`src/rtl/modadd_arbiter.sv`:
```
// Round-robin arbiter sharing one mod-MODULUS add/sub datapath between two requesters; 3+ cycles/op, no overlap.
// Latency: accept at N, datapath driven N+1, response N+2; resp held until granted resp_ready. Option: MODADD_RANGE_CHECK_EN.
module modadd_arbiter #(
  parameter int W       = 4,
  parameter int MODULUS = 11,
  parameter int CNT_W   = 8
) (
  input  logic             clk,
  input  logic             rst,
  input  logic             req_valid_0,
  input  logic             req_valid_1,
  output logic             req_ready_0,
  output logic             req_ready_1,
  input  logic             req_s_0,
  input  logic             req_s_1,
  input  logic [W-1:0]     req_x_0,
  input  logic [W-1:0]     req_x_1,
  input  logic [W-1:0]     req_y_0,
  input  logic [W-1:0]     req_y_1,
  output logic             resp_valid_0,
  output logic             resp_valid_1,
  input  logic             resp_ready_0,
  input  logic             resp_ready_1,
  output logic [W-1:0]     resp_z,
  output logic             resp_err,
  output logic             dp_s,
  output logic [W-1:0]     dp_x,
  output logic [W-1:0]     dp_y,
  input  logic [W-1:0]     dp_z,
  output logic             busy,
  output logic [CNT_W-1:0] ops_done
);

  typedef enum logic [1:0] {
    IDLE  = 2'd0,
    ISSUE = 2'd1,
    RESP  = 2'd2
  } state_t;

  state_t           state_q, state_d;
  logic             last_q, last_d;
  logic             gnt_q, gnt_d;
  logic             s_q, s_d;
  logic [W-1:0]     x_q, x_d;
  logic [W-1:0]     y_q, y_d;
  logic [W-1:0]     z_q, z_d;
  logic             err_q, err_d;
  logic [CNT_W-1:0] ops_q, ops_d;

  logic             any_vld;
  logic             pick;
  logic             sel_s;
  logic [W-1:0]     sel_x;
  logic [W-1:0]     sel_y;
  logic             oor;
  logic             rsp_rdy;

  // On a tie the requester that did not win last time gets the grant.
  always_comb begin
    any_vld = req_valid_0 | req_valid_1;
    if (req_valid_0 && req_valid_1) begin
      pick = ~last_q;
    end else begin
      pick = req_valid_1;
    end
    sel_s = pick ? req_s_1 : req_s_0;
    sel_x = pick ? req_x_1 : req_x_0;
    sel_y = pick ? req_y_1 : req_y_0;
  end

`ifdef MODADD_RANGE_CHECK_EN
  localparam logic [W:0] MOD_L = (W+1)'(MODULUS);
  assign oor = ({1'b0, sel_x} >= MOD_L) || ({1'b0, sel_y} >= MOD_L);
`else
  assign oor = 1'b0;
`endif

  assign rsp_rdy = gnt_q ? resp_ready_1 : resp_ready_0;

  always_comb begin
    state_d      = state_q;
    last_d       = last_q;
    gnt_d        = gnt_q;
    s_d          = s_q;
    x_d          = x_q;
    y_d          = y_q;
    z_d          = z_q;
    err_d        = err_q;
    ops_d        = ops_q;
    req_ready_0  = 1'b0;
    req_ready_1  = 1'b0;
    resp_valid_0 = 1'b0;
    resp_valid_1 = 1'b0;
    dp_s         = 1'b0;
    dp_x         = '0;
    dp_y         = '0;

    unique case (state_q)
      IDLE: begin
        if (any_vld) begin
          req_ready_0 = ~pick;
          req_ready_1 = pick;
          gnt_d       = pick;
          s_d         = sel_s;
          x_d         = sel_x;
          y_d         = sel_y;
          err_d       = oor;
          state_d     = ISSUE;
        end
      end
      ISSUE: begin
        // A flagged operation keeps the datapath at zero and returns zero.
        if (err_q) begin
          z_d = '0;
        end else begin
          dp_s = s_q;
          dp_x = x_q;
          dp_y = y_q;
          z_d  = dp_z;
        end
        state_d = RESP;
      end
      RESP: begin
        resp_valid_0 = ~gnt_q;
        resp_valid_1 = gnt_q;
        if (rsp_rdy) begin
          ops_d   = ops_q + 1'b1;
          last_d  = gnt_q;
          state_d = IDLE;
        end
      end
      default: begin
        state_d = IDLE;
      end
    endcase
  end

  always_ff @(posedge clk) begin
    if (rst) begin
      state_q <= IDLE;
      last_q  <= 1'b1;
      gnt_q   <= 1'b0;
      s_q     <= 1'b0;
      x_q     <= '0;
      y_q     <= '0;
      z_q     <= '0;
      err_q   <= 1'b0;
      ops_q   <= '0;
    end else begin
      state_q <= state_d;
      last_q  <= last_d;
      gnt_q   <= gnt_d;
      s_q     <= s_d;
      x_q     <= x_d;
      y_q     <= y_d;
      z_q     <= z_d;
      err_q   <= err_d;
      ops_q   <= ops_d;
    end
  end

  assign resp_z   = z_q;
  assign resp_err = err_q;
  assign busy     = (state_q != IDLE);
  assign ops_done = ops_q;

endmodule

```
`config.mk`:
```
export PLATFORM = asap7
export DESIGN_NAME = modadd_arbiter
export DESIGN_NICKNAME = d
export VERILOG_FILES = /design/src/rtl/modadd_arbiter.sv
export SDC_FILE = /design/constraint.sdc
export NUM_CORES = 1
export LEC_CHECK = 0
export BUFFER_PORTS_ARGS = -buffer_cell BUFx2_ASAP7_75t_R
export CAP_MARGIN = 30
export CELL_PAD_IN_SITES_DETAIL_PLACEMENT = 0
export CELL_PAD_IN_SITES_GLOBAL_PLACEMENT = 1
export CORE_MARGIN = 1.5
export CORE_UTILIZATION = 36
export CORNER = TC
export CTS_BUF_LIST = BUFx4_ASAP7_75t_R
export CTS_CLUSTER_DIAMETER = 50
export DETAILED_ROUTE_END_ITERATION = 10
export GPL_ROUTABILITY_DRIVEN = 0
export PLACE_DENSITY_LB_ADDON = 0.1
export SYNTH_ARGS = -nofsm -noshare
export SYNTH_HDL_FRONTEND = slang
export SYNTH_SLANG_ARGS = --single-unit
```
`constraint.sdc`:
```
# times in ps, capacitances in fF
create_clock -name clk -period 240 [get_ports clk]
set_clock_uncertainty 15 [all_clocks]
set_input_delay 48 -clock clk [delete_from_list [all_inputs] [get_ports clk]]
set_output_delay 48 -clock clk [all_outputs]
set_load 0.5 [all_outputs]
```
# Word-level counts from Yosys, hierarchy flattened
# Cells that the tools add are included.
[classes]
add_sub_neg = 1
eq_ne = 4
mux = 17
bitwise = 4
n_reduce_logical = 6
[op_table]
columns = ["operator", "count"]
rows = [
  ["4-bit 2-to-1 mux", 4],
  ["1-bit 2-to-1 mux", 10],
  ["8-bit by 1-bit adder with 8-bit output, second input constant", 1],
  ["2-bit one-hot mux with 3 select lines", 1],
  ["2-bit AND reduction", 3],
  ["2-bit 2-to-1 mux", 2],
  ["2-bit != test, second input constant", 2],
  ["1-bit NOT", 3],
  ["2-bit by 1-bit equality test with 1-bit output, second input constant", 1],
  ["2-bit equality test, second input constant", 1],
  ["2-bit logical NOT", 1],
  ["2-bit nonzero test", 1],
  ["1-bit logical AND", 1],
  ["1-bit bitwise OR", 1],
]
[totals]
register_bits = 25
inputBits = 28

# Depth between registers and ports, before layout
# Gate-level depths: netlist of the first run.
[depth]
ltp_word = 5
mapped_depth = 5
depth_no_buf = 4

# Worst setup path after synthesis of the first run
# Ideal clock, no wire load.
[synth_timing]
path_kind = "reg-to-reg"
start = "register state_q[1]"
end = "register ops_q[7], in the netlist ops_done[7]"
setup_ps = 17.0
arrival_ps = 198.3
required_time_ps = 208.0
setup_slack_ps = 9.7
stages_incl_launch_ff = 5
n_path_buf = 0
path_cell_list = "DFFHQNx1 -> INVx2 -> AND4x2 -> AND5x1 -> AO21x2"
[synth_via]
elab_chain_cells = 2
[synth_lines]
columns = ["element", "line", "text"]
rows = [
  ["start: declaration", "40", "state_t state_q, state_d;"],
  ["start signal: assignment", "150", "state_q <= state_d;"],
  ["2-bit equality test", "98", "unique case (state_q)"],
  ["2-bit AND reduction (no line)", "--", ""],
  ["end signal: assignment", "158", "ops_q <= ops_d;"],
  ["end: declaration", "48", "logic [CNT_W-1:0] ops_q, ops_d;"],
]
# Every way passes these cells.
# A chain may end at the register's enable or synchronous reset.

# Worst setup path in the final report of the first run
[layout_timing]
start = "register state_q[0]"
end = "output req_ready_1"
[layout_via]
elab_chain_cells = 2
[layout_lines]
columns = ["element", "line", "text"]
rows = [
  ["2-bit logical NOT", "98", ""],
  ["1-bit 2-to-1 mux", "98", ""],
  ["end: declaration", "13", "output logic req_ready_1,"],
]
# Every way passes these cells.

==> results.md, run 1 <==
STA:
- The minimum clock period is 273 ps.
- After layout, the worst path uses 114% of the clock period.
- Setup repair after global routing could not meet its margin everywhere.
- The final hold violation count came to 0.
- The normalized max-slew margin is 74.2%.
- In the post-route analysis, the smallest setup slack over all paths is -33.2 ps.
- The summed negative setup slack over all endpoints is -391 ps.
- For this run, the top clock speed supported by timing is 3.66 GHz.
- The number of pins exceeding their max-slew limit in the final report is 0.
- At the pin with the least slew margin, the transition time is just over 80 ps.
- The final number of setup-violating endpoints is 15.

Place:
- The pre-CTS worst setup slack is 7.04 ps.
- In this run the tool buffered the top-level ports with between 50 and 60 buffer cells.
- The area after detailed placement is 25.8 um2.
- The placed wire-length estimate after detailed placement is 379 um.

Global routing:
- The number of global-route vias before repair is about 1,700.
- The global-route wire length before repair is 778 um.
- Summed over all layers, the global routing overflow is 0.
- Entering global routing, the biggest net connects 15 pins.
- The global routing usage summed across all routing layers is 5.43%.

Status:
- The run finished, with violations left.
- The checks that failed: setup timing.

Synth:
- The summed instance area of the synthesized netlist is 19.9 um2.
- Sequential cells were found to cover a little over a third of the synthesized design area.
- The total of warnings raised by yosys is 1.
- The synthesis-stage register bit count is 25.
- A synthesized cell averages 0.127 um2.
- The synthesized instance count is 157.
- The synthesized netlist net count is roughly 190.
- The most used flip-flop cell after synthesis is DFFHQNx1_ASAP7_75t_R.
- Counting distinct cell types in the post-synthesis netlist gives 29.
- After synthesis, the share of flip-flops with an asynchronous set or reset is 0%.

Clocking:
- The clock-pin slew reported for the worst setup and hold paths after clock tree synthesis is 26 ps.
- The TritonCTS sink count is 25.
- CTS built an H-tree with a depth of 1.
- TritonCTS built the clock tree.
- The count of hold buffers inserted by post-cts repair is 0.
- Clock tree synthesis inserted a total of 3 buffers.
- The number of buffers on the longest clock path is 2.
- Clock tree synthesis selected as its root buffer the cell BUFx4_ASAP7_75t_R.
- The later-pin clock latency in the skew report is 53 ps.

Setup path:
- The sort of element at the start of the critical path is a register.
- The standard cell with the maximum stage delay on the critical path is DFFHQNx1_ASAP7_75t_R.
- At the worst endpoint, the required time is around 180 ps.
- The worst setup path is captured at an output pin.
- Along the worst path, the maximum fanout reaches 3.
- For this run, the slowest stage of the critical path takes slightly below 70 ps.
- The type of the worst setup path is reg2out.
- The signal on the critical path passes through AND2x4 -> BUFx3 -> AND2x2 -> BUFx2.
- For the worst setup path, the data arrival time is 210 ps.

Final layout:
- Cells fill 51.4% of the core in the end.
- The repair_antennas step left the layout with diodes totalling 0.
- In the final layout, the multi-input gates occupy 10.5 um2.
- The sequential cell area is 7.29 um2.
- The number of nets in the layout is 258.
- The count of filler cells inserted in the layout is around 310.
- Cells with a size suffix above 1 make up between 50% and 60% of the layout.
- The finished cells cover 27.7 um2.
- The area growth from synthesis to layout is 39.3%.

Drt:
- The detail-routed via count per cell is 5.90.
- The routed layout has 1,671 vias.
- The remaining antenna violation count after routing is 0.
- Summed over all layers, the routed wires come to 469 um.
- The average routed wire per standard cell is 1.66 um.
- The first routing iteration left 72 violations.
- The count of TritonRoute iterations in the first routing pass is 3.
- The detailed-route DRC error count is 0.

Die:
- The total I/O pin count is 55.
- Measured along the x axis, the die boundary spans between 10 and 15 um.
- The core region is about 54 um2.
- The area enclosed by the die boundary is 109 um2.
- The effective utilization at floorplan is 36.9%.
- The number of core rows is 27.
- The die outline height is 10.4 um.

Power and ir drop:
- Summed over all cells, the static leakage comes to 0.0272 uW.
- Power spread over the standard cell area amounts to 11,000 nW/um2.
- The worst-case IR drop observed on VDD is 2.97 mV.

Min path:
- The worst hold path class is in2reg.

Flow run:
- The tool flagged a number of max-cap violations equal to 0.
## synthesized netlist by cell type, types with 4 or more instances
| cell | n | area [um2] |
|---|---|---|
| OA21x2_ASAP7_75t_R | 12 | 1.22 |
| AND3x1_ASAP7_75t_R | 15 | 1.31 |
| BUFx2_ASAP7_75t_R | 6 | 0.437 |
| AOI21x1_ASAP7_75t_R | 4 | 0.467 |
| INVx1_ASAP7_75t_R | 25 | 1.09 |
| DFFHQNx1_ASAP7_75t_R | 25 | 7.29 |
| OA211x2_ASAP7_75t_R | 5 | 0.583 |
| OAI21x1_ASAP7_75t_R | 4 | 0.467 |
| AO21x1_ASAP7_75t_R | 8 | 0.700 |
| AND2x4_ASAP7_75t_R | 9 | 1.31 |
| OR3x1_ASAP7_75t_R | 5 | 0.437 |
| AND2x2_ASAP7_75t_R | 4 | 0.350 |
| AO32x1_ASAP7_75t_R | 8 | 0.933 |
| NOR2x1_ASAP7_75t_R | 6 | 0.525 |
## worst max-delay path, delay by kind of cell, from the launching register on
kind | cells | cell delay, ps
buf+inv | 2 | 37
flops | 1 | 69
simple gates | 2 | 50
## kinds of logic after synthesis
group                  count (synthesis)  synth area share (%)
other                                  1                 0.220
buffers and inverters                 37                  10.7
AOI/OAI and AO/OA                     48                  29.0
DFF                                   25                  36.7
and+or+nand+nor                       46                  23.4
## layout by cell type (no fill, tap or decap), drive strengths merged
master  synthesis  final
AO32            8      8
NOR2            6      6
BUF             8     80
AO21            9      9
OR4             3      3
OA211           5      5
NAND2           2      2
OR3             5      5
AO211           1      1
OA21           12     12
DFFHQN         25     25
OAI21           4      4
OA31            1      1
AND2           13     13
AND5            1      1
AND3           15     15
INV            29     29
AND4            1      1
AOI21           4      4
AOI221          1      1
AO31            2      2
AOI211          1      1
TIELO           1      1
## metal layers
layer / up-vias / GRT usage (%) / wire length, um
M1: 682 / - / -
M2: 848 / 11.2 / 178
M3: 106 / 10.8 / 212
M4: 35 / 2.28 / 48
M5: 0 / 2.17 / 30
M6: 0 / 0 / 0
M7: - / 0 / 0
## stage by stage
stage	total power, uW	std cells	hold slack [ps]
final	304	283	8.62
after global routing	315	283	6.76
after CTS	305	283	8.05
after detailed placement	230	268	44.9
after global placement	229	268	44.8
after floorplan	205	157	42.6
## flip-flops by register name, indices dropped and copies added (netlist names)
register / count
gnt_q: 1
last_q: 1
ops_done: 8
resp_z: 4
s_q: 1
state_q: 2
x_q: 4
y_q: 4
## power by group
part | internal (uW) | switching [uW]
clock | 30.2 | 36.4
sequential | 136 | 4.33
combinational | 55.4 | 42.0
total | 222 | 82.7
## what timing repair did
action / CTS / global route
pin swaps: 4 / 2
setup buffers: 10 / 0
setup endpoints to repair: 14 / 24
cloned: 1 / 0
resized for setup: 21 / 3
## final cells by class
type | instances | area share (%)
flip-flops and latches | 25 | 26.3
tie cells | 1 | 0.158
repair buffers | 76 | 23.6
clock buffers | 4 | 1.47
multi-input cells | 94 | 37.8
inverters | 29 | 4.95
well taps | 54 | 5.68
## worst paths after layout
kind	start	endpoint	slack (ps)	cells after the start
min	dp_z[3]	resp_z[3]$_SDFFE_PP0P_	9	2
min reg2reg	ops_done[1]$_SDFFE_PP0P_	ops_done[1]$_SDFFE_PP0P_	45	1
max reg2reg	state_q[1]$_SDFFE_PP0P_	ops_done[7]$_SDFFE_PP0P_	-5	6
max	state_q[0]$_SDFFE_PP0P_	req_ready_1	-33	4
(Power assumes the default switching activity.)
==> inputs of run 2 (changes only) <==
- BUFFER_PORTS_ARGS: -buffer_cell BUFx2_ASAP7_75t_R -> default
- CORE_UTILIZATION: 36 -> 40
- DONT_BUFFER_PORTS: default -> 1
==> run 2 against run 1 <==
  * The flow still finishes with violations (setup timing)
  * Total power decreased by 4.8%
  * Clock power decreased by 5.7%
  * Critical path depth decreased by 2
  * Non-clock buffer count decreased by 39
  * Setup slack improved by 9.4 ps
  * Register-to-register slack got worse by 3 ps
  * Fmax increased by 3.6%
  * Via count decreased by 9.0%
  * Die area decreased by 7.2%
  * Global-route usage increased by 0.13 points
  * Critical path type unchanged
  * Largest power group unchanged
==> results.md, run 2 (synthesis gave the netlist of run 1 again) <==
Power and ir drop:
- The total net switching power is approximately 83 uW.
- The leakage power is 0.0226 uW.
- For this design the ratio of total power to cell area is about 12,000 nW/um2.
- The total power is 289 uW.
- The sequential share of power is 48.5%.
- Combinational cells account for 29.8% of the total power.
- The proportion of power drawn by the clock network is 21.7%.
- Net switching is 28.7% of the power.
- The internal cell power is 206 uW.
- The highest ir drop seen on vdd is 2.32 mV.

STA:
- The portion of the clock cycle consumed by the worst path in the final layout is 110%.
- For the pin with the worst max-slew slack, the measured transition is about 58 ps.
- The final hold violation count is 0.
- Counting I/O delays and the setup requirement, the final critical path takes ~260 ps.
- The number of pins exceeding their max-slew limit in the final report is 0.
- The final number of setup-violating endpoints is 15.
- The worst pin sits at a relative slew slack of 81.8%.
- Timing would allow up to 3.79 GHz.
- Setup slack on the critical path of the routed design comes to -23.8 ps.
- Setup repair after global routing could not meet its margin everywhere.

Global routing:
- The global-route wire length before repair is 699 um.
- The number of global-route vias before repair is 1,409.
- The total overflow left after global routing is 0.
- Entering global routing, the biggest net connects 15 pins.
- Global routing used 5.56% of the available tracks across all layers.

Die:
- The number of core rows is 25.
- The area enclosed by the die boundary is 101 um2.
- The die is 10.1 um tall.
- The area of the core is 47.4 um2.
- For this configuration, the core starts out at a cell density of between 40% and 50%.
- The total I/O pin count is 55.
- The width of the die is 10.1 um.

Place:
- The area after detailed placement is 21.4 um2.
- Port buffering added 0 buffers.
- Counting tap cells, the placed design contains a total of 209 instances.
- Once detailed placement completed, the half-perimeter wirelength came to 353 um.

Drt:
- The remaining antenna violation count after routing is 0.
- The routed length on M4 is 61 um.
- The count of TritonRoute iterations in the first routing pass is 3.
- The detailed-routing wirelength on M2 is approximately 170 um.
- In the routed design, unresolved DRC markers number 0.
- Summed over all nets, wire length on M3 after detailed routing comes to 203 um.
- The detailed router finished its first iteration with 18 violations.
- The average routed wire per standard cell is between 1.5 and 2 um.
- The routed wire length is 465 um.
- The detail-routed via count per cell is 6.28.
- The via count is 1,520.
- The highest metal layer with signal wires is M5.

Final layout:
- Measured on the finished design, the core utilization comes to 52.1%.
- The register with the most flip-flops in the layout has 8 of them.
- The post-route netlist has 44.3% of its cells at a drive strength greater than 1.
- The repair_antennas step left the layout with diodes totalling 0.
- Summing all non-filler instances in the final layout gives an area of around 25 um2.
- Once layout is complete, the cells apart from fillers number between 200 and 250.
- At the end of the flow, the number of nets in the layout was 221.
- Leaving out fill and tap cells, the most frequent cell in the layout is DFFHQNx1_ASAP7_75t_R.
- Leaving out fill and tap cells, the most frequent cells in the layout are DFFHQNx1_ASAP7_75t_R, INVx1_ASAP7_75t_R, BUFx3_ASAP7_75t_R.
- The area growth from synthesis to layout is 24.2%.

Status:
- The flow ran to the end, but the final reports show violations.
- The checks that failed: setup timing.

Flow run:
- The max-capacitance violation count is 0.

Setup path:
- Walking the worst path, the cells encountered are AND2x4 -> OA211x2.
- The worst setup path is of the reg2out kind.
- The source of the worst register-to-register timing path is state_q[1]$_SDFFE_PP0P_.
- At the worst endpoint, the required time is 177 ps.
- The critical path runs through a total of 2 cells.
- Setup slack on the worst reg-to-reg path comes out at -8 ps.
- Data on the critical path arrives at its endpoint at around 200 ps.
- For the worst flop-to-flop path, the logic depth is 6.
- The buffering stage count on the worst path with inverters included is 0.
- The largest stage delay on the critical path is 69 ps.
- For this design, the slowest cell found on the critical path is DFFHQNx1_ASAP7_75t_R.
- The nature of the critical path endpoint is an output pin.
- The capture point of the worst path is req_ready_0.
- The worst setup path is launched from a register.
- Grouping stages by cell kind, the critical path spends the most delay in flip-flops.
- In this run the worst setup path begins at state_q[0]$_SDFFE_PP0P_.
- The maximum fanout along the worst path is 5.
- The worst register-to-register path ends at ops_done[7]$_SDFFE_PP0P_.

Clocking:
- Counting every sink on the clock net gives 25.
- Clock-pin slew was measured on the worst setup and hold paths at 28 ps.
- The number of H-tree branching levels is 1.
- The number of buffers inserted during clock tree synthesis is 3.
- The later-pin clock latency in the skew report is ~54 ps.
- TritonCTS built the clock tree.
- No sink is reached through more buffers than the 2 on the longest clock path.
- The tree is rooted in a BUFx4_ASAP7_75t_R.

Min path:
- The worst hold path class is in2reg.
[run 2: cell count changes in the layout (fill, tap and decap cells not counted)]
cell / previous run / this run
BUFx6f_ASAP7_75t_R: 8 / 5
OA211x2_ASAP7_75t_R: 5 / 6
AND2x4_ASAP7_75t_R: 9 / 10
BUFx4_ASAP7_75t_R: 4 / 3
OAI21x1_ASAP7_75t_R: 4 / 5
AND2x2_ASAP7_75t_R: 4 / 3
NAND2x1_ASAP7_75t_R: 1 / 0
BUFx2_ASAP7_75t_R: 40 / 14
NAND2x2_ASAP7_75t_R: 1 / 2
BUFx3_ASAP7_75t_R: 28 / 18
INVx3_ASAP7_75t_R: 2 / 3
[run 2: layout make-up]
class | instances | area (um2)
Sequential cell | 25 | 7.29
Timing Repair Buffer | 37 | 3.32
Tap cell | 50 | 1.46
Inverter | 29 | 1.39
Tie cell | 1 | 0.0437
Multi-Input combinational cell | 96 | 10.8
Fill cell | 250 | 22.7
Clock inverter | 1 | 0.0583
Clock buffer | 3 | 0.306
[run 2: metal layers]
layer / vias to the layer above / global-route usage (%)
M2: 779 / 11.1
M7: - / 0
M1: 613 / -
M5: 0 / 2.31
M4: 32 / 3.53
M3: 96 / 10.4
M6: 0 / 0
[run 2: how the worst min path moves through the flow]
stage / startpoint / end / cells past startpoint
5_1_grt: req_valid_1 / s_q$_SDFFE_PP0P_ / 2
2_1_floorplan: ops_done[1]$_SDFFE_PP0P_ / ops_done[1]$_SDFFE_PP0P_ / 1
3_3_place_gp: rst / ops_done[3]$_SDFFE_PP0P_ / 1
6_report: rst / ops_done[5]$_SDFFE_PP0P_ / 2
3_5_place_dp: rst / ops_done[3]$_SDFFE_PP0P_ / 1
4_1_cts: rst / ops_done[4]$_SDFFE_PP0P_ / 2
[run 2: stage by stage]
step / TNS (ps) / hold WS, ps / worst slack (ps)
global placement: 0 / 30.8 / 9.95
floorplan: 0 / 42.6 / 9.68
CTS: -248 / 2.11 / -26.9
finish: -215 / 1.48 / -23.8
detailed placement: 0 / 31.6 / 10.0
global route: -326 / 1.91 / -30.7
[run 2: worst register-to-register path, stage by stage, from the launching register on]
cell and delay [ps]:
DFFHQNx1_ASAP7_75t_R 65, BUFx3_ASAP7_75t_R 30, INVx3_ASAP7_75t_R 10, BUFx3_ASAP7_75t_R 16, AND4x2_ASAP7_75t_R 43, AND5x1_ASAP7_75t_R 42, AO21x2_ASAP7_75t_R 18
[run 2: timing repair]
action                                  4_1_cts  5_1_grt
endpoints found under the hold margin        20        0
hold buffers                                 14        0
endpoints found under the setup margin       14       24
pin swaps                                     5        4
cloned                                        2        1
setup buffers                                10        3
resized for setup                            10        6
[run 2: power groups by stage]
stage	clock (uW)	combinational [uW]	sequential, uW
floorplan	0	57.9	147
global placement	0	63.6	146
detailed placement	0	64.3	146
CTS	63.3	81.5	141
global route	65.9	90.9	141
finish	62.7	86.3	141
==> inputs of run 3 (changes only) <==
- PLACE_DENSITY: default -> 0.72
- PLACE_DENSITY_LB_ADDON: 0.1 -> default
==> run 3 against run 2 <==
  * The flow still finishes with violations (setup timing)
  * First-iteration DRC count increased to 3.6 times the previous value
  * Count of clock-buffer cells in the layout did not move
  * Critical path depth unchanged
  * Sequential power about the same
  * Via count is 2.9% higher
  * Sequential share of layout area is essentially flat
  * Core utilization decreased by 0.062 points
  * Register-to-register slack better by 14 ps
  * Hold slack lost 0.27 ps
  * Cell count unchanged
  * Critical path type unchanged
  * Critical endpoint unchanged
  * Highest routed layer unchanged
==> results.md, run 3 (synthesis gave the netlist of run 1 again) <==
STA:
- After layout, the minimum clock period comes to 268 ps.
- The summed negative setup slack over all endpoints is -281 ps.
- The final worst setup slack is -27.7 ps.
- For the pin with the worst max-slew slack, the measured transition is 60.2 ps.
- The final hold violation count is 0.
- Static timing analysis puts the maximum clock frequency at between 3 and 4 GHz.
- Setup repair after global routing could not meet its margin everywhere.
- The portion of the clock cycle consumed by the worst path in the final layout is 112%.
- The normalized max-slew margin is 81.2%.
- Setup violations remaining at the end of the flow were counted as 14.
- The number of pins exceeding their max-slew limit in the final report is 0.

Drt:
- The first-iteration detailed-routing DRC count is between 60 and 70.
- The routed layout has 1,564 vias.
- The detailed-routing wirelength on M2 is 182 um.
- The wire length on M3 is 215 um.
- The routed wire length is about 490 um.
- The routed length on M4 is 61 um.
- The count of TritonRoute iterations in the first routing pass is 3.
- The detail route stage leaves a number of antenna-violating nets equal to 0.
- The detail-routed via count per cell is 6.46.
- For this run, design rule violations remaining after detail routing come to 0.
- Dividing the detail-routed wire length by the instance count gives 2.02 um.

Setup path:
- The critical path goes through AND2x4 -> OA211x2.
- STA classifies the critical path endpoint as an output pin.
- The maximum fanout along the worst path is 5.
- STA classifies the critical path startpoint as a register.
- For the worst setup path, the data arrival time is 205 ps.
- At the worst endpoint, the required time is 177 ps.
- On the critical path the largest part of the delay comes from flip-flops.
- The slowest stage of the critical path is the DFFHQNx1_ASAP7_75t_R cell.
- The critical path is of the reg2out type.
- For this run, the slowest stage of the critical path takes a little over 70 ps.
- The critical path contains buffers and inverters numbering 0 combined.

Power and ir drop:
- Combinational logic burns 29.4% of the power.
- The sequential share of power is around 48%.
- The leakage power is 0.0225 uW.
- The total net switching power is 86.1 uW.
- In this run the power density over the cells is 11,900 nW/um2.
- Of the total power, the clock network draws 22.5%.
- The highest ir drop seen on vdd is 2.73 mV.
- The internal cell power is around 210 uW.
- The switching part of the total power is between 20% and 30%.

Place:
- Counting tap cells, the placed design contains a total of between 200 and 250 instances.
- The area after detailed placement is 21.4 um2.
- The pre-CTS worst setup slack is 13.6 ps.
- The number of buffers added on ports is 0.
- The placed wire-length estimate after detailed placement is 359 um.

Final layout:
- The finished layout holds 242 standard cells, fillers aside.
- The final design instance area without fill is 24.7 um2.
- The number of antenna diodes in the final layout is 0.
- In the layout the commonest cells are DFFHQNx1_ASAP7_75t_R, INVx1_ASAP7_75t_R, BUFx2_ASAP7_75t_R.
- The filler cells instantiated in the layout total 279.
- The number of flip-flops in the largest register is 8.
- The share of layout cells above drive strength 1 is 43.8%.
- The leading cell type in the layout, fill and taps excluded is DFFHQNx1_ASAP7_75t_R.
- In the final design database the tool counted 221 nets.
- Relative to the synthesized area, the layout overhead comes to 24.0%.

Die:
- The die is 10.1 um tall.
- Measured along the x axis, the die boundary spans 10.1 um.
- The total I/O pin count is 55.
- The area of the core is 47.4 um2.
- The die covers 101 um2.
- The number of core rows is 25.
- The effective utilization at floorplan is approximately two fifths.

Status:
- The flow ran to the end, but the final reports show violations.
- The checks that failed: setup timing.

Clocking:
- The later-pin clock latency in the skew report is around 55 ps.
- The TritonCTS sink count is 25.
- Counting along the longest clock path gives a buffer depth of 2.
- The clock tree from TritonCTS is built.
- The library cell used as clock root buffer is BUFx4_ASAP7_75t_R.
- TritonCTS created 3 clock buffers.
- The clock-pin slew reported for the worst setup and hold paths after clock tree synthesis is 29 ps.
- The number of H-tree branching levels is 1.

Global routing:
- In the global route stage, overall resource usage came out at 5.84%.
- The global-route wire length before repair is 741 um.
- The final global-route overflow total is 0.
- The largest net degree at the start of global routing is 17.
- The number of global-route vias before repair is 1,493.

Flow run:
- Across the run, the number of max-cap violations was 0.

Min path:
- In this run the worst hold path is classified as in2reg.
## run 3: changes by cell type in the layout (fill, tap and decap cells not counted)
| cell | delta |
|---|---|
| INVx3_ASAP7_75t_R | -1 |
| BUFx3_ASAP7_75t_R | -4 |
| NAND2x1_ASAP7_75t_R | +1 |
| BUFx2_ASAP7_75t_R | +3 |
| INVx4_ASAP7_75t_R | +1 |
| BUFx6f_ASAP7_75t_R | +1 |
| NAND2x2_ASAP7_75t_R | -1 |
## run 3: repair_timing
item	in CTS	in global routing
hold endpoints to repair	21	2
hold buffers	14	3
setup endpoints to repair	14	23
resized for setup	15	2
pin swaps	5	2
gates cloned	2	1
setup buffers	10	1
## run 3: per-stage QoR
stage	hold slack, ps	util, %	power (uW)
3_5_place_dp	30.7	45.2	211
4_1_cts	1.52	51.6	294
3_3_place_gp	30.2	45.2	210
2_1_floorplan	42.6	-	205
5_1_grt	0.0121	52.1	301
6_report	1.21	52.1	293
## run 3: worst paths after layout
kind,from,end,slack (ps),cells past startpoint
setup / recovery,state_q[1]$_SDFFE_PP0P_,req_ready_0,-28,2
hold / removal,req_y_1[2],y_q[2]$_SDFFE_PP0P_,1,2
setup reg to reg,state_q[0]$_SDFFE_PP0P_,ops_done[7]$_SDFFE_PP0P_,7,4
hold reg to reg,ops_done[1]$_SDFFE_PP0P_,ops_done[1]$_SDFFE_PP0P_,46,1
## run 3: final cells by class
cell class                 instances  area [um2]  share of cell area (%)
timing repair buffer              37        3.34                    13.5
tie                                1      0.0437                   0.177
tap                               50        1.46                    5.91
clock inverter                     1      0.0875                   0.355
multi-input combinational         96        10.8                    43.7
inverter                          29        1.37                    5.56
clock buffer                       3       0.306                    1.24
sequential                        25        7.29                    29.6
## run 3: metal layers
| layer | GRT usage (%) | part of all wire, % |
|---|---|---|
| M4 | 2.96 | 12 |
| M2 | 12.2 | 37 |
| M6 | 0 | 0 |
| M3 | 10.8 | 44 |
| M7 | 0 | 0 |
| M5 | 2.56 | 6.3 |
## run 3: power by group through the flow
stage                     Clock [uW]  Sequential (uW)  Combinational [uW]
after floorplan                    0              147                57.9
after global placement             0              146                63.7
after detailed placement           0              146                64.6
after CTS                       67.0              141                86.6
after global routing            69.4              141                90.5
final                           66.0              141                86.2
## run 3: worst reg2reg max path: stages, from the launching register on
cell                  delay [ps]
DFFHQNx1_ASAP7_75t_R          71
BUFx3_ASAP7_75t_R             30
AND4x2_ASAP7_75t_R            48
AND5x1_ASAP7_75t_R            43
AO21x2_ASAP7_75t_R            18
